--- config.mk ---
export PLATFORM = ihp-sg13g2
export DESIGN_NAME = fetch_sequencer
export DESIGN_NICKNAME = d
export VERILOG_FILES = /design/src/rtl/fetch_sequencer.sv
export SDC_FILE = /design/constraint.sdc
export NUM_CORES = 1
export LEC_CHECK = 0
export ABC_AREA = 1
export BUFFER_PORTS_ARGS = -buffer_cell sg13g2_buf_2
export CORE_MARGIN = 20
export CORE_UTILIZATION = 46
export CTS_BUF_LIST = sg13g2_buf_16
export DETAILED_ROUTE_END_ITERATION = 8
export GPL_TIMING_DRIVEN = 0
export PLACE_DENSITY = 0.77
export SLEW_MARGIN = 25
export SYNTH_ARGS = -nofsm -noshare
export SYNTH_HDL_FRONTEND = slang
export SYNTH_SLANG_ARGS = --single-unit
--- constraint.sdc ---
create_clock -name clk -period 1.1 [get_ports clk]
set_input_delay 0.055 -clock clk [delete_from_list [all_inputs] [get_ports clk]]
set_output_delay 0.055 -clock clk [all_outputs]
set_load 0.01 [all_outputs]
--- src/rtl/fetch_sequencer.sv ---
// Instruction-cycle sequencer and fetch stage for the 4004 core (8-phase counter, PC, opr/opa, immediate).
// Define SEQ_STEP_EN to add stepReq: the counter then halts at A1 and runs one instruction cycle per pulse.
module fetch_sequencer #(
    parameter int              PC_W     = 12,
    parameter logic [PC_W-1:0] RESET_PC = 12'h000
) (
    input  logic            clk,
    input  logic            rst,
    input  logic            run,
`ifdef SEQ_STEP_EN
    input  logic            stepReq,
`endif
    input  logic [7:0]      romData,
    input  logic            pcLoad,
    input  logic [PC_W-1:0] pcLoadAddr,
    output logic [PC_W-1:0] romAddr,
    output logic [2:0]      cycle,
    output logic            sync,
    output logic [3:0]      opr,
    output logic [3:0]      opa,
    output logic            secondWord,
    output logic [7:0]      immByte,
    output logic            instrDone
);

    typedef enum logic {
        FIRST  = 1'b0,
        SECOND = 1'b1
    } wordStateT;

    wordStateT       state;
    wordStateT       stateNext;
    logic [PC_W-1:0] pc;
    logic            twoWordLatched;
    logic            advance;
    logic            endOfCycle;

    // JCN, FIM, JUN, JMS and ISZ carry a second byte; SRC shares opr=2 but has opa[0]=1.
    function automatic logic isTwoWord(input logic [3:0] code, input logic [3:0] low);
        logic result;
        case (code)
            4'h1, 4'h4, 4'h5, 4'h7: result = 1'b1;
            4'h2:                   result = ~low[0];
            default:                result = 1'b0;
        endcase
        return result;
    endfunction

`ifdef SEQ_STEP_EN
    // Parked at A1 until a step pulse; any other phase always runs on to the next A1.
    assign advance = run && ((cycle != 3'd0) || stepReq);
`else
    assign advance = run;
`endif

    assign endOfCycle = advance && (cycle == 3'd7);
    assign romAddr    = pc;
    assign sync       = (cycle == 3'd7);
    assign secondWord = (state == SECOND);
    assign instrDone  = (cycle == 3'd7) && ((state == SECOND) || !twoWordLatched);

    always_ff @(posedge clk or posedge rst) begin
        if (rst) begin
            cycle <= 3'd0;
        end else if (advance) begin
            cycle <= cycle + 3'd1;
        end
    end

    always_ff @(posedge clk or posedge rst) begin
        if (rst) begin
            state <= FIRST;
        end else begin
            state <= stateNext;
        end
    end

    always_comb begin
        stateNext = state;
        if (endOfCycle) begin
            case (state)
                FIRST:   stateNext = twoWordLatched ? SECOND : FIRST;
                SECOND:  stateNext = FIRST;
                default: stateNext = FIRST;
            endcase
        end
    end

    // A jump is only honoured on the last word, so word 2 of a two-word op is always fetched.
    always_ff @(posedge clk or posedge rst) begin
        if (rst) begin
            pc <= RESET_PC;
        end else if (endOfCycle) begin
            if (instrDone && pcLoad) begin
                pc <= pcLoadAddr;
            end else begin
                pc <= pc + 1'b1;
            end
        end
    end

    always_ff @(posedge clk or posedge rst) begin
        if (rst) begin
            opr            <= 4'h0;
            opa            <= 4'h0;
            immByte        <= 8'h00;
            twoWordLatched <= 1'b0;
        end else if (advance) begin
            if (state == FIRST) begin
                if (cycle == 3'd3) begin
                    opr <= romData[7:4];
                end
                if (cycle == 3'd4) begin
                    opa            <= romData[3:0];
                    twoWordLatched <= isTwoWord(opr, romData[3:0]);
                end
            end else begin
                if (cycle == 3'd3) begin
                    immByte[7:4] <= romData[7:4];
                end
                if (cycle == 3'd4) begin
                    immByte[3:0] <= romData[3:0];
                end
            end
        end
    end

endmodule

==> impl_results.md, run 1 <==
* Post-synth top area cell: dfrbpq_1
* PnR worst setup slack at -0.0389 ns
* Core ar. at between 5000 and 6000 um2
* Post-place setup slack at -0.306 ns
* Predominant post-synthesis flop cell: dfrbpq_1
* Vias in the first global route at between 1k and 1.5k
* Fill cell count at about 300
* WHS Path Cells at 2
* # DRC at 0
* RePlAce Congestion at roughly 0.52
* Clk sinks at 33
* Initial antenna violation count at 0
* Drt first-iter violations at between 50 and 60
* RSZ-0062 raised after global routing: yes
* Worst slew pin tran at around 0.23 ns
* Critical path class: reg2reg
* Std cell rows at 20
* Hpwl dp at ~4600 um
* Endpoints failing hold at 0
* Synth top area cells: dfrbpq_1 56%, nand2_1 9.1%, o21ai_1 7.6%, inv_1 6.0%, a21oi_1 4.1%
* Synth Area per Inst at 15.5 um2
* Yosys warnings at 1
* P&R area growth vs syn at 43.1%
* Status: finished with violations
* Internal at 4.19 mW
* Reg2reg start: romAddr[2]
* Num ports at 58
* NetSw at 1.41 mW
* Final #Nets at about 300
* Vias per cell at 5.27
* Proportion of netlist area held by the largest area contributor at 0.561
* Violated checks: setup timing
* Wire length on Metal2 at about 3600 um
* Initial Util at 0.484
* Area occupied by multi-input gates at roughly 1100 um2
* Clock Tree Root: buf_16
* Yosys reg bits at 33
* Reg2reg path depth at 9
* Total Power at between 5 and 6 mW
* Metal4 wire length at 100 um
* Worst-path clk slew at about 0.020 ns
* Slew Viols, Final at 0
* Die Area at about 14000 um2
* Library cells used by synthesis at 22
* Well Taps at 0
* CP Capture Type: register
* Die Height at approximately 120 um
* Fmax at 878 MHz
* Max clock buf depth at 2
* Clock skew at 0.00142 ns
* Slew HR at 0.908
* GRT overflow at 0
* Sw frac at 0.251
* Skew-Pair Late Insertion Delay at about 0.16 ns
* Worst reg2reg path endpoint: romAddr[9]
* Ant diodes at 0
* First-pass GRT wire length at 9350 um
* # H-tree levels at 3
* Combinational share of power at 0.245
* Largest net degree at the start of global routing at 9
* Peak supply drop at between 15 and 20 mV
* Max-fanout violation count at 0
* CTS buffer count at 9
* Register area at 1630 um2
* WL Metal3 at approximately 2600 um
* GRT Total Usage at 0.0613
* Final cell count without fillers at 284
* Sequential power share at 0.462
* Die X at ~120 um
* 1st-pass router iterations at 4
* Layout cell share with drive strength beyond 1 at 0.356
* Hold/Removal Path Class: in2reg
* Port bufs at 56
* Count leader, synth: nand2_1
* CP arrival at around 1.2 ns
* Fin crit period at roughly 1.1 ns
* Critical Path Source Type: register
* Leakage at approximately 150 nW
* Fin crit share at 1.04
* Post-Syn Nets at 210
* Antenna-violating nets left at 0
* Worst Hold Launch: run
* Clock power frac at 0.293
* CTS tree: built
* Power Density at 1360 nW/um2
* Placed Cells at between 200 and 300
* Routed len/inst at ~22 um
* Post-Syn Area at approximately 2900 um2
* Max-cap violations at 0
* Worst Path Max Fanout at 3
* R2r setup slk at -0.04 ns
* Final setup vio count at 4
* Hold Path Sink: secondWord
* Via count at about 1.5k
* CP startpoint: romAddr[2]
* Total Wirelength at 6360 um
* Post-synthesis sequential area ratio at 0.561
* Post-synthesis instance total at 186
* Post-synth top cells: 36 x nand2_1, 33 x dfrbpq_1, 32 x inv_1
* Required @ worst endpoint at roughly 1.1 ns
==> sequential cells by signal (all words and copies together) (netlist names) <==
name / flops
romAddr: 12
opa: 4
opr: 4
twoWordLatched: 1
immByte: 8
secondWord: 1
cycle: 3
==> worst max-delay path, stage by stage (launching register included) <==
cell	delay [ns]
dfrbpq_2	0.18
inv_2	0.04
nor3_2	0.12
nand4_1	0.10
buf_2	0.11
nor3_2	0.10
buf_2	0.11
xnor2_1	0.09
a21oi_1	0.07
nand2b_1	0.08
==> routing by layer <==
layer / track usage / share of wire / up-vias
Metal5: 0 / 0 / -
Metal4: 0 / 0.016 / 0
Metal3: 0.0897 / 0.42 / 22
Metal2: 0.165 / 0.57 / 654
Metal1: - / - / 822
==> stage by stage <==
step | hold slack, ns | area [um2] | setup TNS [ns] | utilization
after floorplan | 0.161 | 2880 | 0 | -
after CTS | 0.0365 | 4010 | -0.397 | 0.673
after detailed placement | 0.204 | 3460 | -2.45 | 0.581
after global placement | 0.203 | 3390 | -1.47 | 0.570
final | 0.0471 | 4120 | -0.0853 | 0.693
after global routing | 0.0416 | 4120 | -0.396 | 0.693
==> cell type report <==
class                   count  share of cell area
multi-input cells         114               0.255
inverters                  33              0.0462
plain buffers               6              0.0185
repair buffers             82               0.177
clock inverters             7             0.00924
flip-flops and latches     33               0.395
clock buffers               9              0.0990
==> cell families (layout without fill, tap and decap cells) <==
kind of cell / after synthesis / after routing / share of synthesized area
AOI/OAI and AO/OA: 46 / 46 / 0.151
DFF: 33 / 33 / 0.561
and+or+nand+nor: 65 / 65 / 0.183
xor gates and xnor gates: 3 / 3 / 0.0151
buffers and inverters: 39 / 137 / 0.0894
==> power by group through the flow <==
stage / sequential [mW] / clock, mW / combinational [mW]
2_1_floorplan: 2.64 / 0 / 0.558
3_5_place_dp: 2.57 / 0 / 1.23
4_1_cts: 2.58 / 1.66 / 1.29
6_report: 2.59 / 1.64 / 1.37
5_1_grt: 2.63 / 1.70 / 1.52
3_3_place_gp: 2.56 / 0 / 1.19
==> repair_timing <==
item                                    in CTS  in global routing
pin swaps                                    6                  7
resized for setup                           11                 17
endpoints found under the hold margin        0                  0
endpoints found under the setup margin      13                 13
setup buffers                               10                  7
hold buffers                                 0                  0
==> worst max-delay path by stage <==
stage          slack (ns)  cells past startpoint           to
2_1_floorplan       0.002                      9  romAddr[11]
3_3_place_gp        -0.12                      7   romAddr[2]
3_5_place_dp        -0.31                      8   romAddr[2]
4_1_cts             -0.06                      9   romAddr[9]
5_1_grt             -0.08                     10  romAddr[11]
6_report            -0.04                      9   romAddr[9]
==> cells in the final DEF (no fill, tap or decap) <==
| cell type | n |
|---|---|
| buf_2 | 62 |
| inv_1 | 34 |
| nand2_1 | 34 |
| dfrbpq_1 | 27 |
| o21ai_1 | 24 |
| buf_1 | 21 |
| buf_16 | 9 |
| a21oi_1 | 8 |
| a22oi_1 | 8 |
| nand3_1 | 7 |
| nor2_1 | 6 |
| inv_2 | 6 |
| nand2b_1 | 6 |
| dfrbpq_2 | 6 |
| a21oi_2 | 5 |
| nand2_2 | 3 |
| nor2_2 | 3 |
| buf_4 | 3 |
| buf_8 | 2 |
| nor3_2 | 2 |
| nand4_1 | 2 |
| xnor2_1 | 2 |
| nor2b_1 | 1 |
| xor2_1 | 1 |
| nor3_1 | 1 |
| a21o_1 | 1 |
No activity file was read; power rests on OpenSTA's default activity.
==> inputs of run 2 (changes only) <==
CORE_UTILIZATION = 47   (was 46)
CTS_BUF_LIST = sg13g2_buf_4   (was sg13g2_buf_16)
PLACE_DENSITY = 0.79   (was 0.77)
==> run 2 against run 1 <==
The flow still finishes with violations (setup timing). Combinational power increased by 9%. Fmax decreased by 4.8%. Global-route usage increased by 0.49 points. Final cell count increased by 2.8%. Clock power decreased by 62%. Highest routed layer unchanged.
==> impl_results.md, run 2 (same netlist as run 1, synthesis figures left out) <==
* Vias in the first global route at 1524 (was 1488)
* Setup TNS at -0.176 ns (was -0.0853 ns)
* CP Cell Sequence: inv_2, nor3_2, nand4_1, nor3_2, buf_1, nand4_1, nand3_1, nand2_1, nand2_1 (was inv_2, nor3_2, nand4_1, buf_2, nor3_2, buf_2, xnor2_1, a21oi_1, nand2b_1)
* RSZ-0062 raised after global routing: yes (unchanged)
* Max-fanout violation count at 0 (unchanged)
* Worst reg2reg path endpoint: romAddr[11] (was romAddr[9])
* Post-place setup slack at -0.290 ns (was -0.306 ns)
* CP peak stage delay at 0.19 ns (was 0.18 ns)
* Die Area at 14000 um2 (was 14200 um2)
* Antenna-violating nets left at 0 (unchanged)
* First-pass GRT wire length at 9890 um (was 9350 um)
* Area after DPL at 3460 um2 (unchanged)
* Slew HR at 0.901 (was 0.908)
* Ant diodes at 0 (unchanged)
* PnR worst setup slack at -0.0959 ns (was -0.0389 ns)
* Die Height at 118 um (was 119 um)
* Peak supply drop at 8.63 mV (was 17.8 mV)
* Fin util at 0.688 (was 0.693)
* Violated checks: setup timing (unchanged)
* Critical-path top delay cell: dfrbpq_1 (was dfrbpq_2)
* Status: finished with violations (unchanged)
* GRT Total Usage at 0.0662 (was 0.0613)
* Skew-Pair Late Insertion Delay at 0.22 ns (was 0.16 ns)
* Core ar. at 5880 um2 (was 5950 um2)
* CP arrival at 1.30 ns (was 1.18 ns)
* Fin crit period at 1.20 ns (was 1.14 ns)
* Clock Tree Root: buf_4 (was buf_16)
* RePlAce Congestion at 0.515 (was 0.524)
* Clock skew at 0.00260 ns (was 0.00142 ns)
* Worst Hold Launch: pcLoadAddr[5] (was run)
* Final setup vio count at 4 (unchanged)
* Critical Path Source Type: register (unchanged)
* Reg2reg path depth at 9 (unchanged)
* Placed Cells at 251 (unchanged)
* Final #Nets at 311 (was 303)
* Initial antenna violation count at 0 (unchanged)
* Final cell count without fillers at 292 (was 284)
* Endpoints failing hold at 0 (unchanged)
* CTS tree: built (unchanged)
* GRT overflow at 0 (unchanged)
* Critical path class: reg2reg (unchanged)
* CTS buffer count at 9 (unchanged)
* WHS Path Cells at 3 (was 2)
* CP startpoint: romAddr[2] (unchanged)
* Max-cap violations at 0 (unchanged)
* P&R area growth vs syn at 40.4% (was 43.1%)
* Std cell rows at 20 (unchanged)
* Worst slew pin tran at 0.248 ns (was 0.231 ns)
* Drt first-iter violations at 70 (was 55)
* # DRC at 0 (unchanged)
* Most frequent cells in the layout: 58 x buf_2, 34 x inv_1, 33 x nand2_1 (was 62 x buf_2, 34 x inv_1, 34 x nand2_1)
* R2r setup slk at -0.1 ns (was -0.04 ns)
* Die X at 118 um (was 119 um)
* Commonest non-fill, non-tap cell in the layout: buf_2 (unchanged)
* Worst-path clk slew at 0.04 ns (was 0.02 ns)
* Hpwl dp at 4760 um (was 4580 um)
* Required @ worst endpoint at 1.20 ns (was 1.14 ns)
* Total Wirelength at 6980 um (was 6360 um)
* Well Taps at 0 (unchanged)
* 1st-pass router iterations at 4 (unchanged)
* Slew Viols, Final at 0 (unchanged)
* Total Power at 4.68 mW (was 5.59 mW)
* Max reg flops at 12 (unchanged)
* Initial Util at 0.490 (was 0.484)
* Leakage at 141 nW (was 147 nW)
* Max clock buf depth at 2 (unchanged)
* Fin crit share at 1.09 (was 1.04)
* Num ports at 58 (unchanged)
* Clk sinks at 33 (unchanged)
* Hold Path Sink: romAddr[5] (was secondWord)
* Power Density at 1160 nW/um2 (was 1360 nW/um2)
* Routed len/inst at 23.9 um (was 22.4 um)
* CP Capture Type: register (unchanged)
* Min Hold Slack at 0.0170 ns (was 0.0471 ns)
* Layout cell share with drive strength beyond 1 at 0.360 (was 0.356)
* Via count at 1585 (was 1498)
* Hold/Removal Path Class: in2reg (unchanged)
* # H-tree levels at 3 (unchanged)
* Fill cell count at 296 (was 293)
* Worst Path Max Fanout at 3 (unchanged)
* Largest net degree at the start of global routing at 9 (unchanged)
* Final Cell Area at 4050 um2 (was 4120 um2)
* Reg2reg start: romAddr[2] (unchanged)
* Fmax at 836 MHz (was 878 MHz)
* Vias per cell at 5.43 (was 5.27)
* Port bufs at 56 (unchanged)
## run 2: changes by cell type in the layout (fill, tap and decap cells not counted), moves of 4 or more
cell,delta
buf_1,+4
buf_16,-8
buf_2,-4
buf_4,+8
dlygate4sd3_1,+6
## run 2: worst max-delay path by stage
stage             endpoint  cells past startpoint  slack, ns
6_report       romAddr[11]                      9       -0.1
5_1_grt        romAddr[11]                      9      -0.18
4_1_cts        romAddr[10]                      9      -0.08
3_5_place_dp    romAddr[6]                      8      -0.29
3_3_place_gp    romAddr[2]                      7      -0.12
2_1_floorplan  romAddr[11]                      9      0.002
## run 2: report_power, final
part           internal (mW)  switching [mW]
clock network          0.318           0.299
registers               2.34           0.238
logic                  0.698           0.790
## run 2: worst max-delay path, delay by kind of cell, from the launching register on
family                 cells  cell delay [ns]
buffers and inverters      2             0.16
flip-flops                 1             0.19
AND/OR/NAND/NOR            7             0.73
## run 2: final cells by class
class	count	area, um2	share of cell area
flip-flops and latches	33	1630	0.402
multi-input cells	114	1080	0.268
clock buffers	9	131	0.0323
inverters	33	194	0.0480
clock inverters	7	38.1	0.00942
repair buffers	90	875	0.216
plain buffers	6	99.8	0.0247
## run 2: routing by layer
metal,GRT usage,wire length (um),vias up
Metal1,-,-,829
Metal2,0.177,3910,705
Metal5,0,0,-
Metal4,0.00137,349,0
Metal3,0.0970,2730,51
## run 2: timing repair
action | in CTS | in global routing
resized for setup | 18 | 21
setup buffers | 13 | 11
pin swaps | 7 | 14
endpoints found under the hold margin | 5 | 2
hold buffers | 4 | 2
endpoints found under the setup margin | 13 | 13
